Note: the PDK is modified. The flow below ran on ASAP7 with modified .lib files, in which the cells' delays, pin capacitances and power were randomly rescaled. The results are therefore not those of the original ASAP7. The other PDK files (.lef, .gds, wire RC) are unchanged.

--- src/rtl/set_limit_bcd.sv ---
// BCD limit/setpoint register for the bottle-filling controller.
// Loaded directly or edited digit-by-digit; every write is digit- and range-clamped.
module set_limit_bcd #(
    parameter int                  DIGITS    = 2,
    parameter logic [4*DIGITS-1:0] LIMIT_MIN = 'h01,
    parameter logic [4*DIGITS-1:0] LIMIT_MAX = 'h99,
    parameter logic [4*DIGITS-1:0] RESET_VAL = 'h10,
    parameter int                  TIMEOUT   = 1000,
    localparam int                 W         = 4 * DIGITS,
    localparam int                 PW        = (DIGITS > 1) ? $clog2(DIGITS) : 1
) (
    input  logic          CLK,
    input  logic          RST,
    input  logic          EN_work,
    input  logic          EN_set,
    input  logic          set,
    input  logic [W-1:0]  set_val,
    input  logic          btn_edit,
    input  logic          btn_inc,
    input  logic          btn_dec,
    input  logic          btn_next,
    input  logic          btn_commit,
    input  logic          btn_cancel,
    output logic [W-1:0]  limit,
    output logic [W-1:0]  edit_val,
    output logic [PW-1:0] edit_pos,
    output logic          editing,
    output logic          commit_pulse,
    output logic          abort_pulse,
    output logic          clamped
);

    localparam int CW = (TIMEOUT > 0) ? $clog2(TIMEOUT + 1) : 1;

    typedef enum logic {IDLE, EDIT} state_t;

    state_t        state, state_n;
    logic [W-1:0]  limit_n, edit_val_n, load_val, commit_val;
    logic [PW-1:0] pos_n;
    logic [CW-1:0] cnt, cnt_n;
    logic          clamped_n, commit_n, abort_n, ok, timed_out;
    logic [3:0]    cur_digit;

    function automatic logic [W-1:0] digit_clamp(input logic [W-1:0] v);
        logic [W-1:0] r;
        r = v;
        for (int i = 0; i < DIGITS; i++)
            if (v[4*i +: 4] > 4'd9) r[4*i +: 4] = 4'd9;
        return r;
    endfunction

    // Digit-wise compare from the most significant digit; first differing digit decides.
    function automatic logic bcd_less(input logic [W-1:0] a, input logic [W-1:0] b);
        logic lt, decided;
        lt      = 1'b0;
        decided = 1'b0;
        for (int i = DIGITS - 1; i >= 0; i--) begin
            if (!decided && (a[4*i +: 4] != b[4*i +: 4])) begin
                lt      = a[4*i +: 4] < b[4*i +: 4];
                decided = 1'b1;
            end
        end
        return lt;
    endfunction

    function automatic logic [W-1:0] range_clamp(input logic [W-1:0] v);
        if (bcd_less(v, LIMIT_MIN))      return LIMIT_MIN;
        else if (bcd_less(LIMIT_MAX, v)) return LIMIT_MAX;
        else                             return v;
    endfunction

    assign ok         = EN_work && !EN_set;
    assign load_val   = range_clamp(digit_clamp(set_val));
    assign commit_val = range_clamp(edit_val);
    assign timed_out  = (TIMEOUT != 0) && (cnt == CW'(TIMEOUT));
    assign editing    = (state == EDIT);

    always_ff @(posedge CLK) begin
        if (RST) begin
            state        <= IDLE;
            limit        <= RESET_VAL;
            edit_val     <= RESET_VAL;
            edit_pos     <= '0;
            cnt          <= '0;
            clamped      <= 1'b0;
            commit_pulse <= 1'b0;
            abort_pulse  <= 1'b0;
        end else begin
            state        <= state_n;
            limit        <= limit_n;
            edit_val     <= edit_val_n;
            edit_pos     <= pos_n;
            cnt          <= cnt_n;
            clamped      <= clamped_n;
            commit_pulse <= commit_n;
            abort_pulse  <= abort_n;
        end
    end

    always_comb begin
        state_n    = state;
        limit_n    = limit;
        edit_val_n = edit_val;
        pos_n      = edit_pos;
        cnt_n      = cnt;
        clamped_n  = clamped;
        commit_n   = 1'b0;
        abort_n    = 1'b0;
        cur_digit  = 4'd0;
        case (state)
            IDLE: begin
                if (ok && set) begin
                    limit_n   = load_val;
                    clamped_n = (load_val != set_val);
                    commit_n  = 1'b1;
                end else if (ok && btn_edit) begin
                    state_n    = EDIT;
                    edit_val_n = limit;
                    pos_n      = '0;
                    cnt_n      = '0;
                end
            end
            EDIT: begin
                // Losing write permission discards the edit ahead of any key.
                if (!ok || btn_cancel) begin
                    state_n = IDLE;
                    abort_n = 1'b1;
                end else if (btn_commit) begin
                    state_n   = IDLE;
                    limit_n   = commit_val;
                    clamped_n = (commit_val != edit_val);
                    commit_n  = 1'b1;
                end else if (btn_next) begin
                    pos_n = (edit_pos == PW'(DIGITS - 1)) ? '0 : edit_pos + 1'b1;
                    cnt_n = '0;
                end else if (btn_inc || btn_dec) begin
                    cnt_n = '0;
                    for (int i = 0; i < DIGITS; i++) begin
                        if (edit_pos == PW'(i) && (btn_inc ^ btn_dec)) begin
                            cur_digit = edit_val[4*i +: 4];
                            if (btn_inc) cur_digit = (cur_digit >= 4'd9) ? 4'd0 : cur_digit + 4'd1;
                            else         cur_digit = (cur_digit == 4'd0) ? 4'd9 : cur_digit - 4'd1;
                            edit_val_n[4*i +: 4] = cur_digit;
                        end
                    end
                end else if (timed_out) begin
                    state_n = IDLE;
                    abort_n = 1'b1;
                end else if (TIMEOUT != 0) begin
                    cnt_n = cnt + 1'b1;
                end
            end
            default: state_n = IDLE;
        endcase
    end

endmodule

--- config.mk ---
export PLATFORM = asap7
export DESIGN_NAME = set_limit_bcd
export DESIGN_NICKNAME = d
export VERILOG_FILES = /design/src/rtl/set_limit_bcd.sv
export SDC_FILE = /design/constraint.sdc
export NUM_CORES = 1
export LEC_CHECK = 0
export BC_NLDM_LIB_FILES = /design/modified/asap7sc7p5t_AO_RVT_FF_nldm_211120.lib /design/modified/asap7sc7p5t_INVBUF_RVT_FF_nldm_220122.lib /design/modified/asap7sc7p5t_OA_RVT_FF_nldm_211120.lib /design/modified/asap7sc7p5t_SIMPLE_RVT_FF_nldm_211120.lib /design/modified/asap7sc7p5t_SEQ_RVT_FF_nldm_220123.lib
export BUFFER_PORTS_ARGS = -buffer_cell BUFx2_ASAP7_75t_R
export CAP_MARGIN = 5
export CORE_MARGIN = 0.75
export CORE_UTILIZATION = 32
export CORNER = BC
export CTS_BUF_LIST = BUFx16f_ASAP7_75t_R
export DETAILED_ROUTE_END_ITERATION = 12
export RECOVER_POWER = 100
export SYNTH_ARGS = -nofsm -noshare
export SYNTH_HDL_FRONTEND = slang
export SYNTH_SLANG_ARGS = --single-unit
--- constraint.sdc ---
# times in ps, capacitances in fF
create_clock -name CLK -period 300 [get_ports CLK]
set_clock_uncertainty 5 [all_clocks]
set_input_delay 45 -clock CLK [delete_from_list [all_inputs] [get_ports CLK]]
set_output_delay 45 -clock CLK [all_outputs]
set_load 2 [all_outputs]
--- asap7_excerpts/config.mk ---
# Some lines of asap7/config.mk
# The design's config.mk overrides what is set with ?=.
export DONT_USE_CELLS          = *x1p*_ASAP7* *xp*_ASAP7*
export DONT_USE_CELLS          += SDF* ICG*
export MIN_ROUTING_LAYER       ?= M2
export MIN_CLK_ROUTING_LAYER   ?= M4
export MAX_ROUTING_LAYER       ?= M7
--- asap7_excerpts/tech.lef ---
# Some lines of asap7/lef/asap7_tech_1x_201209.lef
LAYER M1
  TYPE ROUTING ;
  DIRECTION VERTICAL ;
  PITCH 0.036 ;
  WIDTH 0.018 ;
END M1
LAYER M2
  TYPE ROUTING ;
  DIRECTION HORIZONTAL ;
  WIDTH 0.018 ;
  PITCH 0.045 0.036 ;
END M2
LAYER M3
  TYPE ROUTING ;
  DIRECTION VERTICAL ;
  PITCH 0.036 ;
  WIDTH 0.018 ;
END M3
LAYER M4
  TYPE ROUTING ;
  DIRECTION HORIZONTAL ;
  PITCH 0.048 ;
  WIDTH 0.024 ;
END M4
LAYER M5
  TYPE ROUTING ;
  DIRECTION VERTICAL ;
  PITCH 0.048 ;
  WIDTH 0.024 ;
END M5
LAYER M6
  TYPE ROUTING ;
  DIRECTION HORIZONTAL ;
  PITCH 0.064 ;
  WIDTH 0.032 ;
END M6
LAYER M7
  TYPE ROUTING ;
  DIRECTION VERTICAL ;
  PITCH 0.064 ;
  WIDTH 0.032 ;
  TYPE ROUTING ;
  DIRECTION VERTICAL ;
END M7
# Some lines of asap7/lef/asap7sc7p5t_28_R_1x_220121a.lef
SITE asap7sc7p5t
  CLASS CORE ;
  SIZE 0.054 BY 0.270 ;
END asap7sc7p5t
--- asap7_excerpts/setRC.tcl ---
# Some lines of asap7/setRC.tcl
# kohm/um and fF/um, for estimates until the routed wires are extracted.
set_layer_rc -layer M2 -resistance 4.62311E-02 -capacitance 1.84542E-01
set_layer_rc -layer M3 -resistance 3.63251E-02 -capacitance 1.53955E-01
set_layer_rc -layer M4 -resistance 2.03083E-02 -capacitance 1.89434E-01
set_layer_rc -layer M5 -resistance 1.93005E-02 -capacitance 1.71593E-01
set_layer_rc -layer M6 -resistance 1.18619E-02 -capacitance 1.76146E-01
set_layer_rc -layer M7 -resistance 1.25311E-02 -capacitance 1.47030E-01
set_wire_rc -signal -resistance 3.23151E-02 -capacitance 1.73323E-01
set_wire_rc -clock -resistance 5.13971E-02 -capacitance 1.44549E-01
--- asap7_excerpts/modified/cells.lib ---
/* Modified .lib (not the original ASAP7 values) */
/* An excerpt, not the whole library; the values are the modified ones that the flow read. Cells:
   for some kinds of gate, the type with the most instances after synthesis (run 1). Some cells of
   the worst setup path after layout (run 1) are included. Delay tables are given for some arcs of
   that path, cut to the rows and columns near its slews and loads. Of an arc's conditions, only
   those that set its delay on the path are kept. Further tables are examples, with their first few
   index points only. All files have the units and conditions of the first. Other cells, attributes
   and tables are omitted. */
/* /design/modified/asap7sc7p5t_AO_RVT_FF_nldm_211120.lib (modified) */
library (asap7sc7p5t_AO_RVT_FF_nldm_211120) {
  delay_model : table_lookup;
  capacitive_load_unit (1,ff);
  leakage_power_unit : "1pW";
  time_unit : "1ps";
  voltage_unit : "1V";
  nom_voltage : 0.77;
  lu_table_template (delay_template_7x7_x1) {
    variable_1 : input_net_transition;
    variable_2 : total_output_net_capacitance;
  }
  cell (AO21x1_ASAP7_75t_R) {
    area : 0.08748;
    leakage_power () {
      value : 37.7269;
    }
    pin (Y) {
      direction : output;
      function : "(A1 * A2) + (B)";
      timing () {
        related_pin : "A1";
        timing_sense : positive_unate;
        timing_type : combinational;
        cell_rise (delay_template_7x7_x1) {
          index_1 ("5, 10, 20");
          index_2 ("0.72, 1.44");
          values ( \
            "11.3211, 13.4096", \
            "12.1272, 14.2191", \
            "13.4618, 15.592" \
          );
        }
      }
    }
    pin (A1) {
      direction : input;
      capacitance : 0.657208;
    }
    pin (A2) {
      direction : input;
      capacitance : 0.672223;
    }
    pin (B) {
      direction : input;
      capacitance : 0.672531;
    }
  }
}
/* /design/modified/asap7sc7p5t_INVBUF_RVT_FF_nldm_220122.lib (modified) */
library (asap7sc7p5t_INVBUF_RVT_FF_nldm_211120) {
  lu_table_template (delay_template_7x7_x1) {
    variable_1 : input_net_transition;
    variable_2 : total_output_net_capacitance;
  }
  power_lut_template (power_template_7x7_x1) {
    variable_1 : input_transition_time;
    variable_2 : total_output_net_capacitance;
  }
  cell (BUFx2_ASAP7_75t_R) {
    area : 0.0729;
    leakage_power () {
      value : 59.1454;
    }
    pin (Y) {
      direction : output;
      function : "A";
      timing () {
        related_pin : "A";
        timing_sense : positive_unate;
        timing_type : combinational;
        cell_rise (delay_template_7x7_x1) {
          index_1 ("10, 20, 40, 80");
          index_2 ("23.04, 46.08, 92.16");
          values ( \
            "36.3497, 61.5723, 111.96", \
            "38.6053, 63.8248, 114.216", \
            "41.824, 67.0395, 117.43", \
            "46.0142, 71.2515, 121.643" \
          );
        }
      }
    }
    pin (A) {
      direction : input;
      capacitance : 0.657828;
    }
  }
  cell (INVx1_ASAP7_75t_R) {
    area : 0.04374;
    leakage_power () {
      value : 19.2436;
    }
    pin (Y) {
      direction : output;
      function : "!A";
      timing () {
        related_pin : "A";
        timing_sense : negative_unate;
        timing_type : combinational;
        cell_fall (delay_template_7x7_x1) {
          index_1 ("40, 80");
          index_2 ("0.72, 1.44, 2.88, 5.76");
          values ( \
            "6.63922, 9.24186, 13.273, 19.3474", \
            "8.24033, 11.7327, 17.0549, 25.2951" \
          );
        }
      }
      internal_power () {
        related_pin : "A";
        rise_power (power_template_7x7_x1) {
          index_1 ("5, 10");
          index_2 ("0.72, 1.44, 2.88");
          values ( \
            "0.174848, 0.180077, 0.184368", \
            "0.168348, 0.171496, 0.174681" \
          );
        }
      }
    }
    pin (A) {
      direction : input;
      capacitance : 0.943528;
    }
  }
}
/* /design/modified/asap7sc7p5t_OA_RVT_FF_nldm_211120.lib (modified) */
library (asap7sc7p5t_OA_RVT_FF_nldm_211120) {
  lu_table_template (delay_template_7x7_x1) {
    variable_1 : input_net_transition;
    variable_2 : total_output_net_capacitance;
  }
  cell (OA211x2_ASAP7_75t_R) {
    area : 0.11664;
    leakage_power () {
      value : 70.3168;
    }
    pin (Y) {
      direction : output;
      function : "(A1 * B * C) + (A2 * B * C)";
    }
    pin (A1) {
      direction : input;
      capacitance : 0.703516;
    }
    pin (A2) {
      direction : input;
      capacitance : 0.741545;
    }
    pin (B) {
      direction : input;
      capacitance : 0.568122;
    }
    pin (C) {
      direction : input;
      capacitance : 0.581439;
    }
  }
  cell (OAI22x1_ASAP7_75t_R) {
    area : 0.1458;
    pin (Y) {
      direction : output;
      function : "(!A1 * !A2) + (!B1 * !B2)";
      timing () {
        related_pin : "A2";
        timing_sense : negative_unate;
        timing_type : combinational;
        when : "(!A1 * B1 * !B2)";
        cell_rise (delay_template_7x7_x1) {
          index_1 ("20, 40");
          index_2 ("0.72, 1.44");
          values ( \
            "13.0982, 16.0907", \
            "16.8185, 20.7" \
          );
        }
      }
    }
    pin (A1) {
      direction : input;
      capacitance : 1.55693;
    }
    pin (A2) {
      direction : input;
      capacitance : 1.73575;
    }
    pin (B1) {
      direction : input;
      capacitance : 1.43571;
    }
    pin (B2) {
      direction : input;
      capacitance : 1.62404;
    }
  }
}
/* /design/modified/asap7sc7p5t_SIMPLE_RVT_FF_nldm_211120.lib (modified) */
library (asap7sc7p5t_SIMPLE_RVT_FF_nldm_250407) {
  lu_table_template (delay_template_7x7) {
    variable_1 : input_net_transition;
    variable_2 : total_output_net_capacitance;
  }
  power_lut_template (power_template_7x7) {
    variable_1 : input_transition_time;
    variable_2 : total_output_net_capacitance;
  }
  cell (AND2x2_ASAP7_75t_R) {
    area : 0.08748;
    cell_leakage_power : 79.5089;
    leakage_power () {
      value : 79.5089;
    }
    pin (Y) {
      direction : output;
      function : "(A * B)";
      timing () {
        related_pin : "A";
        timing_sense : positive_unate;
        timing_type : combinational;
        cell_rise (delay_template_7x7) {
          index_1 ("5, 10");
          index_2 ("1.44, 2.88");
          values ( \
            "16.1258, 18.887", \
            "17.2021, 19.9607" \
          );
        }
      }
    }
    pin (A) {
      direction : input;
      capacitance : 0.554216;
    }
    pin (B) {
      direction : input;
      capacitance : 0.565471;
    }
  }
  cell (NAND2x1_ASAP7_75t_R) {
    area : 0.08748;
    cell_leakage_power : 55.4973;
    leakage_power () {
      value : 55.4973;
    }
    pin (Y) {
      direction : output;
      function : "(!A) + (!B)";
      timing () {
        related_pin : "A";
        timing_sense : negative_unate;
        timing_type : combinational;
        cell_rise (delay_template_7x7) {
          index_1 ("5, 10");
          index_2 ("0.72, 1.44");
          values ( \
            "7.52229, 9.46448", \
            "9.11216, 11.066" \
          );
        }
      }
    }
    pin (A) {
      direction : input;
      capacitance : 1.12214;
    }
    pin (B) {
      direction : input;
      capacitance : 1.12377;
    }
  }
  cell (NOR2x1_ASAP7_75t_R) {
    area : 0.08748;
    cell_leakage_power : 26.1476;
    leakage_power () {
      value : 26.1476;
    }
    pin (Y) {
      direction : output;
      function : "(!A * !B)";
      timing () {
        related_pin : "A";
        timing_sense : negative_unate;
        timing_type : combinational;
        cell_rise (delay_template_7x7) {
          index_1 ("5, 10");
          index_2 ("0.72, 1.44, 2.88");
          values ( \
            "5.35426, 6.84497, 9.76061", \
            "6.316, 7.85429, 10.7845" \
          );
        }
      }
    }
    pin (A) {
      direction : input;
      capacitance : 1.04586;
    }
    pin (B) {
      direction : input;
      capacitance : 1.06002;
    }
  }
  cell (OR3x1_ASAP7_75t_R) {
    area : 0.08748;
    cell_leakage_power : 38.5876;
    leakage_power () {
      value : 38.5876;
    }
    pin (Y) {
      direction : output;
      function : "(A) + (B) + (C)";
      internal_power () {
        related_pin : "C";
        rise_power (power_template_7x7) {
          index_1 ("5, 10");
          index_2 ("0.72, 1.44, 2.88");
          values ( \
            "0.30115, 0.311005, 0.319094", \
            "0.293653, 0.30149, 0.310771" \
          );
        }
      }
    }
    pin (A) {
      direction : input;
      capacitance : 0.882488;
    }
    pin (B) {
      direction : input;
      capacitance : 0.827802;
    }
    pin (C) {
      direction : input;
      capacitance : 0.872462;
    }
  }
  cell (OR5x1_ASAP7_75t_R) {
    area : 0.11664;
    pin (Y) {
      direction : output;
      function : "(A) + (B) + (C) + (D) + (E)";
      timing () {
        related_pin : "E";
        timing_sense : positive_unate;
        timing_type : combinational;
        cell_fall (delay_template_7x7) {
          index_1 ("40, 80");
          index_2 ("1.44, 2.88, 5.76");
          values ( \
            "49.5942, 56.0966, 66.8235", \
            "53.5125, 60.21, 71.0896" \
          );
        }
      }
    }
    pin (A) {
      direction : input;
      capacitance : 0.765909;
    }
    pin (B) {
      direction : input;
      capacitance : 0.705345;
    }
    pin (C) {
      direction : input;
      capacitance : 0.70264;
    }
    pin (D) {
      direction : input;
      capacitance : 0.703188;
    }
    pin (E) {
      direction : input;
      capacitance : 0.758226;
    }
  }
  cell (XOR2x2_ASAP7_75t_R) {
    area : 0.16038;
    cell_leakage_power : 104.095;
    leakage_power () {
      value : 104.095;
    }
    pin (Y) {
      direction : output;
      function : "(A * !B) + (!A * B)";
      timing () {
        related_pin : "A";
        timing_sense : non_unate;
        timing_type : combinational;
        cell_rise (delay_template_7x7) {
          index_1 ("5, 10");
          index_2 ("1.44, 2.88, 5.76");
          values ( \
            "17.3685, 19.3123, 22.6213", \
            "18.4717, 20.4187, 23.727" \
          );
        }
      }
    }
    pin (A) {
      direction : input;
      capacitance : 1.20495;
    }
    pin (B) {
      direction : input;
      capacitance : 1.30891;
    }
  }
}
/* /design/modified/asap7sc7p5t_SEQ_RVT_FF_nldm_220123.lib (modified) */
library (asap7sc7p5t_SEQ_RVT_FF_nldm_220123) {
  lu_table_template (delay_template_7x7) {
    variable_1 : input_net_transition;
    variable_2 : total_output_net_capacitance;
  }
  power_lut_template (passive_power_template_7x1) {
    variable_1 : input_transition_time;
  }
  cell (DFFHQNx1_ASAP7_75t_R) {
    area : 0.2916;
    leakage_power () {
      value : 78.363;
    }
    pin (QN) {
      direction : output;
      function : "IQN";
      timing () {
        related_pin : "CLK";
        timing_sense : non_unate;
        timing_type : rising_edge;
        cell_rise (delay_template_7x7) {
          index_1 ("5, 10");
          index_2 ("1.44, 2.88, 5.76, 11.52");
          values ( \
            "25.5895, 29.3477, 35.6382, 46.6494", \
            "26.6473, 30.4098, 36.7144, 47.7347" \
          );
        }
      }
    }
    pin (CLK) {
      direction : input;
      capacitance : 0.647292;
      internal_power () {
        when : "(!D * !QN)";
        fall_power (passive_power_template_7x1) {
          index_1 ("5, 10, 20");
          values ( \
            "0.569352, 0.564756, 0.560666" \
          );
        }
      }
    }
    pin (D) {
      direction : input;
      capacitance : 0.770474;
    }
    ff (IQN,IQNN) {
      clocked_on : "CLK";
      next_state : "!D";
    }
  }
}
# results with the modified .lib
# Use of the excerpt's cells after synthesis (run 1)
# cell count area_um2
set synth_cells_by_type {}
lappend synth_cells_by_type {INVx1 46 2.012}
lappend synth_cells_by_type {DFFHQNx1 31 9.040}
lappend synth_cells_by_type {OR3x1 24 2.100}
lappend synth_cells_by_type {AO21x1 20 1.750}
lappend synth_cells_by_type {BUFx2 19 1.385}
lappend synth_cells_by_type {AND2x2 14 1.225}
lappend synth_cells_by_type {NAND2x1 13 1.137}
lappend synth_cells_by_type {NOR2x1 13 1.137}
lappend synth_cells_by_type {OA211x2 12 1.400}
lappend synth_cells_by_type {OR5x1 6 0.700}
lappend synth_cells_by_type {XOR2x2 3 0.481}
lappend synth_cells_by_type {OAI22x1 1 0.146}
lappend synth_cells_by_type {{types not in the excerpt (21)} 87 10.162}
lappend synth_cells_by_type {total 289 32.674}

# Cell delays on the worst setup path of the routed design (run 1)
# Extracted parasitics: loads include the wires, and delays are computed at the effective capacitance, not at the whole load.
dict set report layout_path_start {
  kind {register -> register}
  launch_clk_at_ps 27.0
}
# cell pins edge_in_out wire_delay_in_ps input_slew_ps fanout output_load_fF arc_delay_ps
set layout_path_arcs {}
lappend layout_path_arcs {DFFHQNx1 {CLK to QN} {rise to rise} 0.0 7.3 6 5.35 35.0}
lappend layout_path_arcs {BUFx2 {A to Y} {rise to rise} 0.1 28.3 27 26.13 39.7}
lappend layout_path_arcs {INVx1 {A to Y} {rise to fall} 1.0 73.1 2 2.16 13.8}
lappend layout_path_arcs {OA31x2 {A1 to Y} {fall to fall} 0.1 18.5 3 3.56 27.1}
lappend layout_path_arcs {OR2x2 {B to Y} {fall to fall} 0.2 18.2 10 10.35 39.4}
lappend layout_path_arcs {OR5x1 {E to Y} {fall to fall} 3.2 42.1 1 1.79 51.3}
lappend layout_path_arcs {OAI22x1 {A2 to Y} {fall to rise} 0.1 22.5 1 0.87 14.2}
dict set report layout_capture {
  arrival_time_ps 252.4
  required_ps 312.8
  slack_ps 60.4
}

# results with the modified .lib
==> results of run 1 <==
==> report_power, final <==
part           internal [uW]  switching, uW
clock network            111           84.8
registers                127           4.22
logic                   20.2           31.5
==> kinds of logic after synthesis <==
family / Yosys count
and+or+nand+nor: 121
DFF: 31
AOI/OAI and AO/OA: 66
buffers and inverters: 67
xor gates and xnor gates: 4
==> per-layer routing <==
layer	up-vias	GRT usage (%)	routed length (um)
M3	183	11.87	327
M1	1079	-	-
M2	1454	16.46	312
M6	0	0	0
M7	-	0	0
M5	0	1.964	19
M4	26	2.307	70
==> flip-flops by register name, summed over array words and instances (netlist names) <==
signal	count
abort_pulse	1
cnt	10
edit_pos	1
limit	8
editing	1
clamped	1
commit_pulse	1
edit_val	8
==> worst max-delay path, cell delays in order, from the launching register on <==
cell and delay, ps:
DFFHQNx1 35, BUFx2 40, INVx1 14, OA31x2 27, OR2x2 39, OR5x1 51, OAI22x1 14
==> synth_stat cells, drive strengths merged, types with 7 or more instances <==
cell,number
AND2,14
AND3,13
AND4,7
AND5,8
AO21,20
BUF,21
DFFHQN,31
INV,46
NAND2,13
NOR2,13
OA21,8
OA211,12
OR2,8
OR3,24
OR4,13
==> stage by stage <==
stage	utilization [%]	worst slack, ps
floorplan	-	83.05
global placement	35.92	61.98
detailed placement	35.92	60.37
CTS	37.65	64.87
global route	37.62	52.86
finish	37.62	60.43
==> worst paths after layout <==
check / startpoint / end / slack (ps)
worst max-delay path: editing$_SDFF_PP0_ / cnt[1]$_SDFFE_PP0P_ / 60
worst min-delay path: limit[1]$_SDFFE_PP0P_ / limit[1]$_SDFFE_PP0P_ / 28
worst max register to register: editing$_SDFF_PP0_ / cnt[1]$_SDFFE_PP0P_ / 60
worst min register to register: limit[1]$_SDFFE_PP0P_ / limit[1]$_SDFFE_PP0P_ / 28
==> area by class of cell <==
cell class	count	area share (%)
Clock buffer	5	4.226
Inverter	46	5.302
Multi-Input combinational cell	191	52.71
Sequential cell	31	23.82
Timing Repair Buffer	41	7.876
Tap cell	74	5.686
Clock inverter	3	0.3842
==> impl_metrics.json, run 1 <==
{
  "dieArea_sq_um": 134.7,
  "total_power_uw": 378.2,
  "cts_tree": "built",
  "startpoint_type": "register",
  "cts_resized": 0,
  "end_kind": "register",
  "hp-class": "reg2reg",
  "synth-seq-cells": 31,
  "initial_core_util_pct": 32.39,
  "grt_max_degree": 28,
  "grt.total_usage_pct": 6.637,
  "cts_max_level": 2,
  "drv_slew": 0,
  "synth_xor_xnor_area_share_pct": 1.963,
  "whs_path_depth": 1,
  "clockBufferDepth": 2,
  "die_x_um": 11.60,
  "syn_area_sq_um": 32.67,
  "diodes": 0,
  "viasPerCell": 7.013,
  "place.gp.congestion": 0.6029,
  "setup_violations": 0,
  "fillers": 496,
  "first_pass_iters": 4,
  "cts_root_buf": "BUFx16f",
  "multi_input_area_sq_um": 20.00,
  "synth.distinct_cells": 33,
  "wire_per_inst_um": 1.867,
  "yosysWarnings": 1,
  "placed_cells": 383,
  "final.min_clock_period_ps": 239.6,
  "fin_setup_tns_ps": 0,
  "synthSimpleGateAreaFrac_pct": 35.03,
  "cts_inserted_buffers": 5,
  "synthTopCellsByArea": "DFFHQNx1 (28%), OR3x1 (6.4%), INVx1 (6.2%), AO21x1 (5.4%), OA211x2 (4.3%)",
  "seqCellArea_sq_um": 9.040,
  "grt_overflow": 0,
  "first_global_vias": 2416,
  "post_synth_inst_count": 289,
  "synth-main-ff-cell": "DFFHQNx1",
  "num_rows": 37,
  "syn-num-nets": 308,
  "port_buffers": 39,
  "cts_setup_buffers": 0,
  "synth_compound_area_share_pct": 24.23,
  "synth_top_area_cell": "DFFHQNx1",
  "placed_area_sq_um": 36.23,
  "syn_area_per_cell_sq_um": 0.1131,
  "layout_common_cells": "INVx1 (48), BUFx2 (41), DFFHQNx1 (31)",
  "critPathKind": "reg2reg",
  "final_cell_area_sq_um": 37.95,
  "final_common_cell": "INVx1",
  "worstPathArrival_ps": 252,
  "rsz0062_at_grt": "no",
  "worstMarginPinSlew_ps": 77.50,
  "instances_no_fill": 391,
  "max-cap-violations": 0,
  "drt-total-wl_um": 730,
  "p_per_area_mw_per_mm2": 9965,
  "fp.coreArea_sq_um": 100.9,
  "final_antenna_net_count": 0,
  "vias": 2742,
  "cts_hold_repair.buffers": 0,
  "grt_pass1_wl_mm": 1.165,
  "clk_pin_slew_ps": 7,
  "cp.required_ps": 313,
  "die_height_um": 11.60,
  "layout.nets": 335,
  "relSlewSlack_pct": 75.78,
  "rr_worst_depth": 6,
  "area_growth_syn_to_layout_pct": 16.15,
  "drive_gt1_share_pct": 30.91,
  "hold_viol_final": 0,
  "synth_comb_area_leader": "simple AND/OR/NAND/NOR gates",
  "cellLeakagePower_uw": 0.01466,
  "hpwl_um": 530.2,
  "ios": 40,
  "crit_fanout": 27,
  "yosysSeqAreaShare_pct": 27.67,
  "outcome": "completed",
  "ir_worst_vdd_uv": 3624,
  "clock_latency_ps": 27,
  "clock.fmax_mhz": 4174,
  "initialDrtViolationCount": 67,
  "synth_top_area_share_pct": 27.67,
  "hold_ws_ps": 27.93,
  "fin_crit_sh_pct": 79.86,
  "clock-sinks": 31,
  "synth-adder-area-share_pct": 0,
  "synthArstFlopShare_pct": 0,
  "drc": 0
}
No activity file was read; power rests on OpenSTA's default activity.
==> run 2, diff against run 1 <==
Clock period 300 ps to 225 ps, I/O delays scaled along.
# results with the modified .lib
==> run 2 against run 1 <==
- combinational power is 38% higher
- register-to-register slack got worse by 51 ps
- global-route usage grew 0.33 points
- flip-flop and latch count is the same
- clock power up 34%
- worst hold slack got worse by 2.8 ps
- sequential power increased by 33%
- total power grew 34%
- cell count grew 3.8%
- count of clock-buffer cells in the layout is the same
- maximum frequency increased by 11%
- largest cell class unchanged
==> impl_metrics.json, run 2 (synthesized netlist as in run 1, its figures left out) <==
{
  "outcome": "completed",
  "fin_crit_sh_pct": 95.63,
  "hp-class": "in2reg",
  "hp-start": "RST",
  "hold_viol_final": 0,
  "max-cap-violations": 0,
  "wire_per_inst_um": 1.833,
  "setup_violations": 0,
  "grtUsagem4_pct": 2.011,
  "worstPathArrival_ps": 230,
  "seqCellArea_sq_um": 9.040,
  "vias": 2798,
  "p_per_area_mw_per_mm2": 12920,
  "drc": 0,
  "dieArea_sq_um": 134.7,
  "drv_slew": 0,
  "largest_reg_flops": 10,
  "initial_core_util_pct": 32.39,
  "area_growth_syn_to_layout_pct": 19.99,
  "fin_setup_tns_ps": 0,
  "grt.total_usage_pct": 6.968,
  "layout_common_cells": "INVx1 (48), BUFx2 (45), DFFHQNx1 (31)",
  "multi_input_area_sq_um": 20.00,
  "cp.required_ps": 240,
  "drt-total-wl_um": 744,
  "cts_tree": "built",
  "startpoint_type": "register",
  "end_kind": "register",
  "fillers": 546,
  "rrSetupSlack_ps": 10,
  "critPathKind": "reg2reg",
  "final_common_cell": "INVx1",
  "cts_root_buf": "BUFx16f",
  "final_antenna_net_count": 0,
  "clock.fmax_mhz": 4648,
  "die_x_um": 11.60,
  "viasPerCell": 6.892,
  "cts_max_level": 2,
  "diodes": 0,
  "fp.coreArea_sq_um": 100.9,
  "regToRegEndpoint": "cnt[1]$_SDFFE_PP0P_",
  "cts_resized": 0,
  "rr_worst_depth": 5,
  "place.gp.congestion": 0.5547,
  "cellLeakagePower_uw": 0.01578,
  "ios": 40,
  "largest_register": "cnt",
  "grt_pass1_wl_mm": 1.224,
  "cts_setup_buffers": 0,
  "relSlewSlack_pct": 80.37,
  "grt_overflow": 0,
  "clockBufferDepth": 2,
  "whs_path_depth": 2,
  "num_rows": 37,
  "hpwl_um": 564.6,
  "first_pass_iters": 2,
  "rsz0062_at_grt": "no",
  "clock-sinks": 31,
  "grt_max_degree": 25,
  "fin_util_pct": 38.86,
  "ir_worst_vdd_uv": 5563,
  "die_height_um": 11.60,
  "use_m3_pct": 13.08,
  "drive_gt1_share_pct": 34.04,
  "cts_hold_repair.buffers": 0,
  "crit_fanout": 6,
  "cts_inserted_buffers": 5,
  "worstMarginPinSlew_ps": 62.80,
  "min_to": "edit_pos$_SDFFE_PP0P_",
  "layout.nets": 350,
  "r2r_start": "cnt[7]$_SDFFE_PP0P_",
  "clk_pin_slew_ps": 7,
  "clock_latency_ps": 28,
  "final.min_clock_period_ps": 215.2,
  "busiest_layer": "M2",
  "initialDrtViolationCount": 76,
  "top_regs": "cnt x10, edit_val x8, limit x8",
  "m2_usage_pct": 17.08,
  "port_buffers": 39,
  "first_global_vias": 2615
}
[run 2: layout make-up]
type                            count  area share, %
Timing Repair Buffer               56          10.82
Multi-Input combinational cell    191          51.02
Sequential cell                    31          23.06
Tap cell                           74          5.504
Inverter                           46          5.132
Clock inverter                      3         0.3719
Clock buffer                        5          4.091
[run 2: critical path, stage by stage (launching register included)]
cell and delay (ps):
DFFHQNx1 29, OR4x1 40, OR5x1 49, OR2x2 33, OA211x2 38, OAI22x1 14
[run 2: worst max path at each step]
stage	from	endpoint	slack, ps	depth (start not counted)
floorplan	cnt[6]$_SDFFE_PP0P_	cnt[1]$_SDFFE_PP0P_	8	6
global placement	btn_next	cnt[1]$_SDFFE_PP0P_	10	6
detailed placement	btn_next	cnt[1]$_SDFFE_PP0P_	9	6
CTS	cnt[7]$_SDFFE_PP0P_	cnt[1]$_SDFFE_PP0P_	10	5
global route	cnt[7]$_SDFFE_PP0P_	cnt[1]$_SDFFE_PP0P_	5	5
finish	cnt[7]$_SDFFE_PP0P_	cnt[1]$_SDFFE_PP0P_	10	5
[run 2: routing by layer]
layer  vias to the layer above  share of wire [%]  wire length [um]
M7                           -                  0                 0
M6                           0                  0                 0
M2                        1518                 43               322
M4                          24                8.2                61
M3                         147                 46               342
M1                        1109                  -                 -
M5                           0                2.4                18
[run 2: report_power, final]
part           switching (uW)  internal [uW]
Clock                     113            147
Sequential               5.14            169
Combinational            43.0           28.7
[run 2: metrics by stage]
step | hold WS [ps] | instance area [sq um] | power [uW] | cells | worst slack [ps]
global placement | 27.95 | 37.54 | 249.3 | 398 | 10.38
global route | 26.32 | 39.21 | 520.1 | 406 | 5.165
detailed placement | 27.53 | 37.54 | 249.5 | 398 | 9.478
finish | 25.17 | 39.21 | 506.7 | 406 | 9.833
CTS | 24.26 | 39.29 | 509.3 | 406 | 9.724
floorplan | 26.41 | 32.67 | 229.3 | 289 | 8.046
==> run 3, diff against run 2 <==
--- a/config.mk
+++ b/config.mk
@@ -11,3 +11,3 @@
 export CORE_MARGIN = 0.75
-export CORE_UTILIZATION = 32
+export CORE_UTILIZATION = 25
 export CORNER = BC
==> constraint.sdc (replaced) <==
# times in ps, capacitances in fF
create_clock -name CLK -period 225 [get_ports CLK]
set_clock_uncertainty 5 [all_clocks]
set_input_delay 11.25 -clock CLK [delete_from_list [all_inputs] [get_ports CLK]]
set_output_delay 11.25 -clock CLK [all_outputs]
set_load 2 [all_outputs]
# results with the modified .lib
==> run 3 against run 2 <==
- final area is 0.30% higher
- clock power fell by 2%
- largest cell class unchanged
- cell count grew 2.0%
- maximum frequency down 0.54%
- highest routed layer unchanged
- setup slack worse by 1.2 ps
- sequential share of layout area is 0.068 points lower
==> impl_metrics.json, run 3 (synthesized netlist as in run 1, its figures left out) <==
{
  "fillers": 617,
  "m2Wirelength_um": 321,
  "port_buffers": 39,
  "area_growth_syn_to_layout_pct": 20.35,
  "slowest_stage": "AND3x1",
  "hpwl_um": 589.5,
  "die_height_um": 12.93,
  "clk_pin_slew_ps": 7,
  "clock_latency_ps": 27,
  "cts_root_buf": "BUFx16f",
  "grt.total_usage_pct": 5.756,
  "hp-class": "in2reg",
  "relSlewSlack_pct": 80.43,
  "critPathKind": "reg2reg",
  "vias": 2743,
  "fin_setup_tns_ps": 0,
  "fin_util_pct": 30.43,
  "first_pass_iters": 3,
  "p_sw_share_pct": 31.48,
  "hp-start": "RST",
  "placed_cells": 406,
  "fp.coreArea_sq_um": 129.2,
  "final_common_cell": "INVx1",
  "ios": 40,
  "seqCellArea_sq_um": 9.040,
  "drc": 0,
  "instances_no_fill": 414,
  "pre_cts_slack_ps": 8.787,
  "end_kind": "register",
  "drv_slew": 0,
  "wl_m4_um": 62,
  "cellLeakagePower_uw": 0.01569,
  "cp.required_ps": 240,
  "layout_common_cells": "INVx1 (49), BUFx2 (44), DFFHQNx1 (31)",
  "worst-path-buf-inv": 1,
  "dr_wl_m3_um": 351,
  "grt_overflow": 0,
  "initialDrtViolationCount": 86,
  "multi_input_area_sq_um": 20.00,
  "cts_hold_repair.buffers": 0,
  "hold_viol_final": 0,
  "clock.fmax_mhz": 4623,
  "r2r_start": "editing$_SDFF_PP0_",
  "setup_violations": 0,
  "worstPathArrival_ps": 231,
  "top_regs": "cnt x10, edit_val x8, limit x8",
  "crit_family": "simple AND/OR/NAND/NOR gates",
  "initial_core_util_pct": 25.29,
  "p_seq_share_pct": 34.7,
  "fin_crit_sh_pct": 96.14,
  "power_frac_comb_pct": 14.2,
  "diodes": 0,
  "die_x_um": 12.93,
  "rsz0062_at_grt": "no",
  "p_per_area_mw_per_mm2": 12770,
  "wire_per_inst_um": 1.824,
  "crit_chain": "BUFx3 -> OA211x2 -> AND3x1 -> AND4x1 -> OA21x2",
  "place.gp.congestion": 0.5777,
  "largest_register": "cnt",
  "setup_ws_ps": 8.675,
  "grt_pass1_wl_mm": 1.226,
  "first_global_vias": 2594,
  "cts_max_level": 2,
  "startpoint_type": "register",
  "viasPerCell": 6.626,
  "critPathLaunch": "editing$_SDFF_PP0_",
  "p_int_uw": 344.1,
  "highest_layer": "M5",
  "cts_inserted_buffers": 5,
  "dieArea_sq_um": 167.2,
  "pwr-share-clk_pct": 51.1,
  "cpPeakStageDelay_ps": 44,
  "num_rows": 42,
  "largest_reg_flops": 10,
  "final.min_clock_period_ps": 216.3,
  "max-cap-violations": 0,
  "p_switching_uw": 158.1,
  "clockBufferDepth": 2,
  "layout.nets": 348,
  "worstMarginPinSlew_ps": 62.63,
  "final_antenna_net_count": 0,
  "drive_gt1_share_pct": 33.33,
  "grt_max_degree": 29,
  "cts_setup_buffers": 0,
  "clock-sinks": 31,
  "cts_resized": 0,
  "crit_fanout": 28,
  "cts_tree": "built",
  "drt-total-wl_um": 755,
  "ir_worst_vdd_uv": 3526,
  "outcome": "completed"
}
==> run 3: path summary, 6_finish.rpt <==
kind | end | slack, ps | cells after the start
setup / recovery | edit_val[3]$_SDFFE_PP0P_ | 9 | 5
hold / removal | edit_pos$_SDFFE_PP0P_ | 4 | 2
setup reg to reg | edit_val[3]$_SDFFE_PP0P_ | 9 | 5
hold reg to reg | limit[1]$_SDFFE_PP0P_ | 28 | 1
==> run 3: per-stage QoR <==
stage	hold slack [ps]	total power [uW]	area, sq um
after global placement	27.86	248.9	37.66
after CTS	2.818	506.3	39.40
after detailed placement	27.92	249.3	37.66
final	3.733	502.3	39.32
after floorplan	15.77	229.3	32.67
after global routing	4.106	516.3	39.32
==> run 3: cell type report <==
class	instances	area share, %
multi-input combinational	191	50.87
sequential	31	22.99
timing repair buffer	54	10.38
tap	84	6.229
inverter	46	5.117
clock buffer	5	4.079
clock inverter	3	0.3337
==> run 3: metal layers <==
layer / vias up / track usage, %
M1: 1105 / -
M2: 1461 / 13.46
M3: 149 / 11.15
M4: 28 / 1.669
M5: 0 / 1.709
M6: 0 / 0
M7: - / 0
==> run 3: power groups by stage <==
stage	logic (uW)	registers, uW	clock network, uW
2_1_floorplan	54.0	175	0
3_3_place_gp	71.5	177	0
3_5_place_dp	71.8	177	0
4_1_cts	71.9	174	260
5_1_grt	75.0	175	267
6_report	71.4	174	257
